==> config.mk <==
export PLATFORM = asap7
export DESIGN_NAME = alarm_scheduler
export DESIGN_NICKNAME = d
export VERILOG_FILES = /design/src/rtl/alarm_pkg.sv /design/src/rtl/alarm_slot_bank.sv /design/src/rtl/alarm_scheduler.sv
export SDC_FILE = /design/constraint.sdc
export NUM_CORES = 1
export LEC_CHECK = 0
export ABC_CLOCK_PERIOD_IN_PS = 340
export BUFFER_PORTS_ARGS = -buffer_cell BUFx2_ASAP7_75t_R
export CAP_MARGIN = 20
export CORE_MARGIN = 2
export CORE_UTILIZATION = 45
export CORNER = TC
export CTS_BUF_LIST = BUFx4_ASAP7_75t_R
export DETAILED_ROUTE_END_ITERATION = 8
export SYNTH_ARGS = -nofsm -noshare
export SYNTH_HDL_FRONTEND = slang
export SYNTH_SLANG_ARGS = --single-unit
==> constraint.sdc <==
# times in ps, capacitances in fF
create_clock -name clk_ac -period 340 [get_ports clk_ac]
set_input_delay 68 -clock clk_ac [delete_from_list [all_inputs] [get_ports clk_ac]]
set_output_delay 68 -clock clk_ac [all_outputs]
set_load 2 [all_outputs]
==> src/rtl/alarm_pkg.sv <==
// Shared types for the alarm scheduler: time struct, FSM states, field limits
// and minute arithmetic used by the snooze path.
package alarm_pkg;

  typedef struct packed {
    logic [5:0] hour;
    logic [5:0] min;
    logic [5:0] sec;
  } alarm_time_t;

  typedef enum logic [1:0] {
    IDLE   = 2'd0,
    RING   = 2'd1,
    SNOOZE = 2'd2
  } state_t;

  localparam logic [5:0] HOUR_MAX   = 6'd23;
  localparam logic [5:0] MINSEC_MAX = 6'd59;

  function automatic logic time_valid(alarm_time_t t);
    return (t.hour <= HOUR_MAX) && (t.min <= MINSEC_MAX) && (t.sec <= MINSEC_MAX);
  endfunction

  // Seconds are kept; minutes wrap mod 60 carrying into hours, hours wrap mod 24.
  function automatic alarm_time_t add_minutes(alarm_time_t t, logic [5:0] mins);
    alarm_time_t r;
    logic [6:0]  msum;
    r    = t;
    msum = {1'b0, t.min} + {1'b0, mins};
    if (msum > {1'b0, MINSEC_MAX}) begin
      r.min  = 6'(msum - 7'd60);
      r.hour = (t.hour >= HOUR_MAX) ? 6'd0 : t.hour + 6'd1;
    end else begin
      r.min = msum[5:0];
    end
    return r;
  endfunction

endpackage

==> src/rtl/alarm_slot_bank.sv <==
// Alarm slot registers: validated writes and parallel compare of every armed
// slot against the current time.
module alarm_slot_bank
  import alarm_pkg::*;
#(
  parameter int NUM_SLOTS = 4,
  parameter int SW        = $clog2(NUM_SLOTS)
) (
  input  logic                 clk_ac,
  input  logic                 reset,
  input  alarm_time_t          clock_inp,
  input  logic                 wr_en,
  input  logic [SW-1:0]        wr_slot,
  input  alarm_time_t          wr_time,
  input  logic                 wr_arm,
  output logic [NUM_SLOTS-1:0] match,
  output logic [NUM_SLOTS-1:0] disarm
);

  logic wr_ok;
  assign wr_ok = wr_en && time_valid(wr_time);

  for (genvar i = 0; i < NUM_SLOTS; i++) begin : g_slot
    alarm_time_t slot_time;
    logic        slot_arm;
    logic        sel;

    assign sel = wr_ok && (wr_slot == SW'(i));

    always_ff @(posedge clk_ac) begin
      if (reset) begin
        slot_time <= '0;
        slot_arm  <= 1'b0;
      end else if (sel) begin
        slot_time <= wr_time;
        slot_arm  <= wr_arm;
      end
    end

    assign match[i]  = slot_arm && (slot_time == clock_inp);
    // A disarming write also kills any queued trigger for the slot.
    assign disarm[i] = sel && !wr_arm;
  end

endmodule

==> src/rtl/alarm_scheduler.sv <==
// Multi-slot alarm scheduler: queues slot triggers and runs one ring FSM.
// Snooze support is compiled in only when ALARM_SNOOZE_EN is defined.
module alarm_scheduler
  import alarm_pkg::*;
#(
  parameter int NUM_SLOTS  = 4,
  parameter int RING_TICKS = 15,
  parameter int SNOOZE_MIN = 5
) (
  input  logic                         clk_ac,
  input  logic                         reset,
  input  logic [17:0]                  clock_inp,
  input  logic                         wr_en,
  input  logic [$clog2(NUM_SLOTS)-1:0] wr_slot,
  input  logic [17:0]                  wr_time,
  input  logic                         wr_arm,
  input  logic                         dismiss,
  input  logic                         snooze,
  output logic                         ot_ac,
  output logic [$clog2(NUM_SLOTS)-1:0] active_slot,
  output logic                         busy,
  output logic [NUM_SLOTS-1:0]         pending
);

  localparam int SW = $clog2(NUM_SLOTS);
  localparam int CW = $clog2(RING_TICKS + 1);
  localparam logic [CW-1:0] CNT_LOAD = CW'(RING_TICKS - 1);

  state_t               state;
  alarm_time_t          now, time_q;
  logic                 new_sec;
  logic [CW-1:0]        ring_cnt;
  logic [NUM_SLOTS-1:0] match, disarm, grant_mask, pending_nxt;
  logic [SW-1:0]        grant_idx;
  logic                 grant;

  assign now     = clock_inp;
  assign new_sec = (now != time_q);

  alarm_slot_bank #(.NUM_SLOTS(NUM_SLOTS), .SW(SW)) u_bank (
    .clk_ac    (clk_ac),
    .reset     (reset),
    .clock_inp (now),
    .wr_en     (wr_en),
    .wr_slot   (wr_slot),
    .wr_time   (wr_time),
    .wr_arm    (wr_arm),
    .match     (match),
    .disarm    (disarm)
  );

  always_comb begin
    grant_idx = '0;
    for (int i = NUM_SLOTS - 1; i >= 0; i--)
      if (pending[i]) grant_idx = SW'(i);
  end

  assign grant      = (state == IDLE) && (|pending);
  assign grant_mask = grant ? (NUM_SLOTS'(1) << grant_idx) : '0;
  // Disarm wins over a same-cycle trigger; triggers while busy stay queued.
  assign pending_nxt = ((pending & ~grant_mask) | (match & {NUM_SLOTS{new_sec}})) & ~disarm;

`ifdef ALARM_SNOOZE_EN
  alarm_time_t snooze_time, snooze_at;
  assign snooze_at = add_minutes(now, 6'(SNOOZE_MIN));
`else
  logic snooze_unused;
  assign snooze_unused = snooze;
`endif

  always_ff @(posedge clk_ac) begin
    if (reset) begin
      state       <= IDLE;
      ot_ac       <= 1'b0;
      busy        <= 1'b0;
      active_slot <= '0;
      pending     <= '0;
      ring_cnt    <= '0;
      time_q      <= now;
`ifdef ALARM_SNOOZE_EN
      snooze_time <= '0;
`endif
    end else begin
      time_q  <= now;
      pending <= pending_nxt;
      case (state)
        IDLE: begin
          if (grant) begin
            state       <= RING;
            ot_ac       <= 1'b1;
            busy        <= 1'b1;
            active_slot <= grant_idx;
            ring_cnt    <= CNT_LOAD;
          end
        end
        RING: begin
          if (dismiss) begin
            state <= IDLE;
            ot_ac <= 1'b0;
            busy  <= 1'b0;
          end
`ifdef ALARM_SNOOZE_EN
          else if (snooze) begin
            state       <= SNOOZE;
            ot_ac       <= 1'b0;
            snooze_time <= snooze_at;
          end
`endif
          else if (ring_cnt == '0) begin
            state <= IDLE;
            ot_ac <= 1'b0;
            busy  <= 1'b0;
          end else begin
            ring_cnt <= ring_cnt - 1'b1;
          end
        end
`ifdef ALARM_SNOOZE_EN
        SNOOZE: begin
          if (dismiss) begin
            state <= IDLE;
            busy  <= 1'b0;
          end else if (new_sec && (now == snooze_time)) begin
            state    <= RING;
            ot_ac    <= 1'b1;
            ring_cnt <= CNT_LOAD;
          end
        end
`endif
        default: begin
          state <= IDLE;
          ot_ac <= 1'b0;
          busy  <= 1'b0;
        end
      endcase
    end
  end

endmodule
==> results of run 1 <==
## state kept, by name, summed over array words and instances (netlist names)
register and cells:
u_bank.g_slot.slot_arm 4, ring_cnt 4, time_q 18, pending 4, active_slot 2, busy 1
u_bank.g_slot.slot_time 72
## report_power, final
part           internal [mW]  switching (mW)  leakage, nW  total (mW)
clock                 0.0574           0.116         1.48       0.174
sequential             0.374         0.00829         23.3       0.383
combinational         0.0533          0.0425         44.6      0.0959
## layer usage
layer	wire length (um)	vias to the layer above	GRT usage, %
M1	-	1818	-
M2	639	2679	15.2
M3	726	230	12.6
M4	147	35	2.83
M5	52	0	1.73
M6	0	0	0
M7	0	-	0
## cell families (layout without fill, tap and decap cells)
| family | count (synthesis) | after routing |
|---|---|---|
| xor gates and xnor gates | 77 | 77 |
| AOI/OAI and AO/OA | 108 | 108 |
| buffers and inverters | 70 | 102 |
| and+or+nand+nor | 149 | 149 |
| DFF | 105 | 105 |
## cell type report
cell class | count | area, um2
Timing Repair Buffer | 62 | 5.16
Fill cell | 839 | 82.8
Multi-Input combinational cell | 334 | 39.4
Inverter | 26 | 1.15
Clock buffer | 10 | 1.02
Tap cell | 94 | 2.74
Sequential cell | 105 | 30.6
Clock inverter | 4 | 0.277
## worst max-delay path, delay by kind of cell, from the launching register on
family	cells	cell delay (ps)
flops	1	85
buf+inv	2	70
## metrics by stage
step,instance area [um2],cells,setup slack [ps]
6_report,80.3,635,49.0
3_3_place_gp,79.0,621,14.2
3_5_place_dp,79.0,621,11.8
5_1_grt,80.3,635,37.6
2_1_floorplan,75.2,509,50.3
4_1_cts,80.3,635,46.9
## path summary, 6_finish.rpt
| path | from | end |
|---|---|---|
| hold / removal | clock_inp[14] | time_q[14] |
| setup reg to reg | u_bank.g_slot[1].slot_time[0] | pending[1] |
| setup / recovery | busy | ot_ac |
| hold reg to reg | u_bank.g_slot[1].slot_time[17] | u_bank.g_slot[1].slot_time[17] |
## cell usage after synthesis
library cell	n
INVx1	26
OA211x2	70
OAI22x1	2
AO222x2	1
AOI211x1	1
AO21x1	3
OR3x1	2
AND2x2	4
XOR2x2	60
AOI21x1	4
OA31x2	3
OR2x2	8
OR5x1	2
NAND2x1	81
BUFx12f	1
AO32x1	2
BUFx2	30
NOR2x1	8
AND3x1	10
OR4x1	9
AND5x1	5
OAI21x1	1
DFFHQNx1	105
OA22x2	4
BUFx6f	9
AO221x1	3
AOI22x1	2
OA222x2	1
XNOR2x2	17
OA21x2	7
BUFx3	4
AOI221x1	1
AO22x1	3
AND4x1	20
==> results.md, run 1 <==
- Die Y-Extent: 16.9 um
- Die Wd: 16.9 um
- Power Density: 8120 nW/um2
- Area share of the leading cell type in the synthesized netlist: 40.7%
- Hold buffers post-CTS: 0
- Worst vdd ir: 1.99 mV
- Crit path kind: reg2out
- Vias/cell: 7.50
- Num CTS Buffers: 9
- Routability congestion estimate from global placement: between 0.5 and 0.6
- Total grt overflow: 0
- Clock transition at path regs: 28 ps
- Fin crit share: 85.6%
- Tot Pwr: roughly 650 uW
- Setup Buffers After CTS: 0
- Largest family of logic cells by synthesized area: simple AND/OR/NAND/NOR gates
- Area leader, netlist: DFFHQNx1
- R2R Setup Slk: 89 ps
- Max Fclk: 3440 MHz
- Least-Margin Pin Slew: 107 ps
- Final setup violation count: 0
- Synthesis-to-layout area growth: 6.78%
- Overall routed net length: 1570 um
- Relative slew slack: 66.4%
- Complex-gate fraction of the synthesized area: 17.7%
- Cell variety after synth: 34
- Largest net degree at the start of global routing: 73
- Die area: ~290 um2
- Synth area leaders: DFFHQNx1, XOR2x2, OA211x2
- Hold depth: 1
- CP cell instances: INVx1 > BUFx2
- Worst Path Max Fanout: 9
- Starting Density: between 40% and 50%
- Worst EP required: between 200 and 300 ps
- R2R cell count: 5
- DR iter-0 viols: 106
- CTS root buf: BUFx4
- CTS H-tree lvls: 3
- Mean area per synthesized cell: 0.148 um2
- GR Util All Layers: 6.63%
- Status: completed
- Max-cap viol count: 0
- Setup TNS: 0 ps
- Final hold vios: 0
- Rows: 47
- XOR/XNOR Fraction of Synth Area: 16.4%
- Cell Area, Synth: 75.2 um2
- DRT antenna net count: 0
- Vias in the first global route: 4,283
- Adder-cell share of the synthesized area: 0%
- Simple-Gate Fraction of Synth Area: 18.2%
- Worst Hold Slack: 12.8 ps
- Post-CTS sizing: 0
- Core ar.: 163 um2
- Seq cells post-synth: ~110
- First-pass GRT wire length: 2360 um
- Leakage Power: 69.4 nW
- Nature of the critical path startpoint: flip-flop
- DR vias: 4,762
- Unrepaired setup endpoints after global routing: no
- Synth warn: 1
- Setup Skew: just under 4 ps
- Synth Instances: 509
- Dpl hpwl: 1150 um
- Crit path DAT: between 200 and 250 ps
- Final worst path period need: 291 ps
- CP Capture Type: primary output
- TritonRoute pass-1 iters: 3
- N_diodes: 0
- Final routed DRC violation total: 0
- Final core occ: 49.2%
- CTS tree: done
- Port bufs: 50
- Nets@finish: 582
- Most frequent cells in the layout: DFFHQNx1, NAND2x1, OA211x2, XOR2x2, BUFx2
- Share of layout cells above drive strength 1: 46.6%
- Commonest non-fill, non-tap cell in the layout: DFFHQNx1
- WL per Instance: around 2.5 um
- Critical Path Max Stage Delay: about 85 ps
- Max stage delay cell, worst path: DFFHQNx1
- Worst-Skew Late Latency: 67 ps
- Clock sinks: 105
- Clk buf depth: 2
- Register area share after synthesis: between 40% and 50%
- Syn_nets: 553
- Worst min path class: in2reg
- Boundary pin count: 52
- Final-report max-slew violation count: 0
Note: power is estimated with default switching activity, not from simulation.
==> run 2: changes to the inputs <==
Settings changed: ABC_AREA from default to 1, ABC_CLOCK_PERIOD_IN_PS 340 to 370, REMOVE_ABC_BUFFERS from default to 1.
Clock period 340 ps to 370 ps, I/O delays scaled along.
==> run 2 against run 1 <==
Net effect: first-iteration DRC count down 39%; power down 5.9%; largest cell class unchanged; via count down 9.2%; register-to-register slack better by 30 ps; count of clock-buffer cells in the layout down 1; critical path type unchanged.
==> results.md, run 2 <==
- Status: completed
- Register area share after synthesis: 38.2%
- Clock sinks: between 100 and 150
- Dpl hpwl: 981 um
- CTS H-tree lvls: 3
- Post-Place Cell Area: 84.3 um2
- Reg with most FFs: u_bank.g_slot.slot_time
- XOR/XNOR Fraction of Synth Area: 17.2%
- CTS tree: done
- Worst min path class: in2reg
- Die area: 301 um2
- Boundary pin count: 52
- Synth warn: 1
- WL M2: 569 um
- Worst vdd ir: 2.94 mV
- Die Y-Extent: 17.4 um
- Top post-synthesis cells by count: DFFHQNx1, AOI21x1, XOR2x2
- Final-report max-slew violation count: 0
- Share of layout cells above drive strength 1: between 30% and 40%
- Cell Area, Synth: 80.2 um2
- DRT antenna net count: 0
- Final hold vios: 0
- Worst EP required: 296 ps
- Fillers: just under 900
- Fin crit share: 76.5%
- Commonest non-fill, non-tap cell in the layout: DFFHQNx1
- Final routed DRC violation total: 0
- M3 routed WL: 597 um
- Clock transition at path regs: 30 ps
- First-pass GRT wire length: 2110 um
- CP Capture Type: primary output
- Area leader, netlist: DFFHQNx1
- Die Wd: 17.4 um
- Largest net degree at the start of global routing: 40
- DR top layer: M5
- Num CTS Buffers: 9
- CTS root buf: BUFx4
- Max FFs per register: just over 70
- Synth Instances: 517
- Hold buffers post-CTS: 0
- Synthesis-to-layout area growth: 6.80%
- Setup Buffers After CTS: 0
- Worst Path Max Fanout: 6
- Fin cells: 663
- Crit path kind: reg2out
- Port bufs: 50
- Final worst path period need: 283 ps
- Max Fclk: 3530 MHz
- Least-Margin Pin Slew: 211 ps
- Setup TNS: 0 ps
- Nature of the critical path startpoint: flip-flop
- Power Density: 7160 nW/um2
- Setup Skew: 5.03 ps
- Clk buf depth: 2
- Adder-cell share of the synthesized area: 0%
- Final setup violation count: 0
- Vias in the first global route: 4,184
- Most frequent cell after synthesis: DFFHQNx1
- Worst-Skew Late Latency: 67 ps
- R2R cell count: 5
- Core ar.: roughly 170 um2
- Leakage Power: between 60 and 70 nW
- Largest family of logic cells by synthesized area: compound AO/OA/AOI/OAI gates
- Hold depth: 1
- Most frequent cells in the layout: DFFHQNx1, AOI21x1, XOR2x2, BUFx2, OAI21x1
- Final WS setup: 86.8 ps
- Rows: 48
- Top Registers: u_bank.g_slot.slot_time (72), time_q (18)
- Max-cap viol count: 0
- Complex-gate fraction of the synthesized area: 24.2%
- N_diodes: 0
- Post-route cell area: 85.7 um2
- TritonRoute pass-1 iters: 4
- DR iter-0 viols: 65
- GR Util All Layers: under 10%
- WL per Instance: 1.95 um
- Total grt overflow: 0
- Overall routed net length: 1290 um
- Simple-Gate Fraction of Synth Area: 15.1%
- Placed cell count: between 600 and 700
- Routed wl M4: 69 um
- Worst Hold Slack: 17.2 ps
- Synth area leaders: DFFHQNx1, XOR2x2, AOI21x1
- Dpl ws: 53.7 ps
- Mean area per synthesized cell: roughly 0.16 um2
- Routability congestion estimate from global placement: roughly 0.53
- Cell variety after synth: 29
- Seq cells post-synth: 105
- Synth async-reset ratio: 0%
- Relative slew slack: approximately a third
- Ys flop type: DFFHQNx1
- Area share of the leading cell type in the synthesized netlist: 38.2%
- Unrepaired setup endpoints after global routing: no
- DR vias: 4,325
- Vias/cell: 6.52
- Crit path DAT: ~210 ps
- Starting Density: ~47%
- Nets@finish: 606
- Post-CTS sizing: 0
==> run 2: cell count changes after synthesis, sizes merged, moves of 9 or more <==
cell	previous run	this run
AND4	20	0
OAI21	1	43
OA211	70	0
BUF	44	24
NAND2	81	43
AOI21	4	82
OA21	7	38
OR4	9	0
NOR2	8	30
NAND3	0	13
==> run 2: per-layer routing <==
layer / vias up / GRT usage [%]
M7: - / 0
M1: 1800 / -
M2: 2368 / 12.5
M6: 0 / 0
M5: 0 / 2.07
M3: 119 / 10.2
M4: 38 / 1.70
==> run 2: logic make-up after synthesis <==
kind of cell,Yosys count
AOI/OAI and AO/OA,173
and+or+nand+nor,110
DFF,105
xor gates and xnor gates,86
buffers and inverters,43
==> run 2: final timing paths <==
check	slack (ps)	to	start
min reg2reg	54	u_bank.g_slot[3].slot_time[6]	u_bank.g_slot[3].slot_time[6]
max	87	ot_ac	busy
max reg2reg	119	ring_cnt[1]	busy
min	17	time_q[12]	clock_inp[12]
==> run 2: per-stage QoR <==
step / power, mW / util, %
2_1_floorplan: 0.441 / -
3_3_place_gp: 0.468 / 49.0
3_5_place_dp: 0.469 / 49.0
4_1_cts: 0.618 / 49.8
5_1_grt: 0.632 / 49.8
6_report: 0.613 / 49.8
==> run 2: layout make-up <==
| cell class | count | area [um2] | share of cell area [%] |
|---|---|---|---|
| clock buffers | 9 | 0.919 | 1.07 |
| flip-flops and latches | 105 | 30.6 | 35.7 |
| clock inverters | 7 | 0.437 | 0.511 |
| repair buffers | 58 | 4.69 | 5.48 |
| well taps | 96 | 2.80 | 3.27 |
| multi-input cells | 369 | 45.3 | 52.9 |
| inverters | 19 | 0.846 | 0.987 |
==> run 2: critical path, cell delays in order (launching register included) <==
cell and delay [ps]:
DFFHQNx1 72, INVx1 38, BUFx2 32
==> run 2: power breakdown <==
group,switching (mW),internal (mW)
Clock,0.110,0.0497
Combinational,0.0529,0.0496
Sequential,0.00734,0.344
Total,0.170,0.443
==> run 3: changes to the inputs <==
Settings changed: ABC_CLOCK_PERIOD_IN_PS 370 to 283.
Clock period 370 ps to 283 ps, I/O delays scaled along.
==> run 3 against run 2 <==
Net effect: count of clock-buffer cells in the layout increased by 2; global-route usage increased by 0.085 points; core utilization increased by 1.4 points; sequential power increased by 31%; first-iteration DRC count decreased by 37%; critical path depth unchanged; non-clock buffer count increased by 25; sequential share of layout area decreased by 0.95 points; worst hold slack got worse by 3.2 ps; largest power group unchanged.
==> results.md, run 3 (synthesized netlist as in run 2, its figures left out) <==
- Port bufs: 50
- WL per Instance: roughly 1.9 um
- Worst vdd ir: 2.69 mV
- Die area: 301 um2
- DR iter-0 viols: 41
- Final core occ: between 50% and 60%
- Worst min path class: in2reg
- Reg with most FFs: u_bank.g_slot.slot_time
- Starting Density: ~47%
- Largest net degree at the start of global routing: 46
- Synthesis-to-layout area growth: 9.71%
- Setup TNS: 0 ps
- Worst EP required: 226 ps
- Num CTS Buffers: 9
- Nature of the critical path startpoint: flip-flop
- Tot Pwr: 825 uW
- Delay-heaviest family, CP: flip-flops
- Max stage delay cell, worst path: DFFHQNx1
- Leakage Power: 73.2 nW
- Clk buf depth: 2
- First-pass GRT wire length: 2150 um
- GR Util All Layers: roughly 5.5%
- Crit path kind: reg2out
- Hold buffers post-CTS: 16
- Worst path buffer plus inverter count: 2
- Power Density: 9380 nW/um2
- Core ar.: 172 um2
- Vias/cell: roughly 6.5
- Final routed DRC violation total: 0
- CP Capture Type: primary output
- CTS H-tree lvls: 3
- Max-cap viol count: 0
- Status: completed
- Overall routed net length: about 1300 um
- Final hold vios: 0
- N_diodes: 0
- Unrepaired setup endpoints after global routing: no
- Final-report max-slew violation count: 0
- CTS tree: done
- TritonRoute pass-1 iters: 4
- Rows: 48
- DRT antenna net count: 0
- Dpl hpwl: 999 um
- Die Wd: 17.4 um
- Least-Margin Pin Slew: 127 ps
- Most frequent cells in the layout: DFFHQNx1, AOI21x1, BUFx2, XOR2x2, OAI21x1
- Total grt overflow: 0
- Final worst path period need: 263 ps
- Vias in the first global route: 4,402
- Worst Path Max Fanout: 6
- Top Registers: u_bank.g_slot.slot_time (72), time_q (18)
- Setup Skew: around 3.9 ps
- Routability congestion estimate from global placement: 0.526
- Crit path DAT: 206 ps
- Clock transition at path regs: 31 ps
- Commonest non-fill, non-tap cell in the layout: DFFHQNx1
- Post-CTS sizing: 0
- Nets@finish: 631
- DR vias: 4,458
- CP cell instances: INVx1 > BUFx2
- Clock sinks: 105
- Share of layout cells above drive strength 1: 41.0%
- Boundary pin count: between 50 and 60
- CTS root buf: BUFx4
- Final setup violation count: 0
- Max FFs per register: just over 70
- Worst Hold Slack: 14.0 ps
- Setup Buffers After CTS: 0
- Critical Path Max Stage Delay: around 72 ps
- Worst-Skew Late Latency: between 60 and 70 ps
- Die Y-Extent: roughly 17 um
- Relative slew slack: 60.3%
- Max Fclk: between 3000 and 4000 MHz
- Fin crit share: about 93%
## run 3: worst reg2reg max path, stage delays in order (launching register included)
cell	delay [ps]
DFFHQNx1	72
INVx1	32
AO21x1	32
AND2x2	30
OR3x1	34
OAI21x1	10
## run 3: per-stage QoR
stage	area, um2	cells	setup WS, ps
global route	88.0	688	6.66
floorplan	76.8	493	-84.7
finish	88.0	688	19.9
CTS	87.9	687	16.2
global placement	85.2	655	14.4
detailed placement	85.2	655	11.8
## run 3: final cells by class
cell class | instances | area (um2)
Clock buffer | 11 | 1.12
Clock inverter | 5 | 0.394
Fill cell | 905 | 84.2
Inverter | 19 | 0.846
Multi-Input combinational cell | 369 | 45.3
Sequential cell | 105 | 30.6
Tap cell | 96 | 2.80
Timing Repair Buffer | 83 | 6.87
## run 3: final timing paths
kind | slack (ps) | end | from | depth (start not counted)
max reg2reg | 61 | ring_cnt[1] | busy | 5
min reg2reg | 54 | u_bank.g_slot[3].slot_time[0] | u_bank.g_slot[3].slot_time[0] | 1
min | 14 | u_bank.g_slot[3].slot_time[6] | wr_time[6] | 3
max | 20 | ot_ac | busy | 2
## run 3: metal layers
metal,GRT usage [%],vias up,routed length (um),share of wire [%]
M2,12.6,2444,578,44
M3,10.7,126,613,47
M6,0,0,0,0
M5,1.76,0,43,3.3
M4,1.70,38,68,5.2
M1,-,1850,-,-
M7,0,-,0,0
## run 3: power breakdown
group | switching (mW) | internal [mW] | total [mW] | leakage, nW
sequential | 0.00958 | 0.449 | 0.459 | 23.3
clock | 0.148 | 0.0780 | 0.226 | 1.75
combinational | 0.0704 | 0.0698 | 0.140 | 48.2
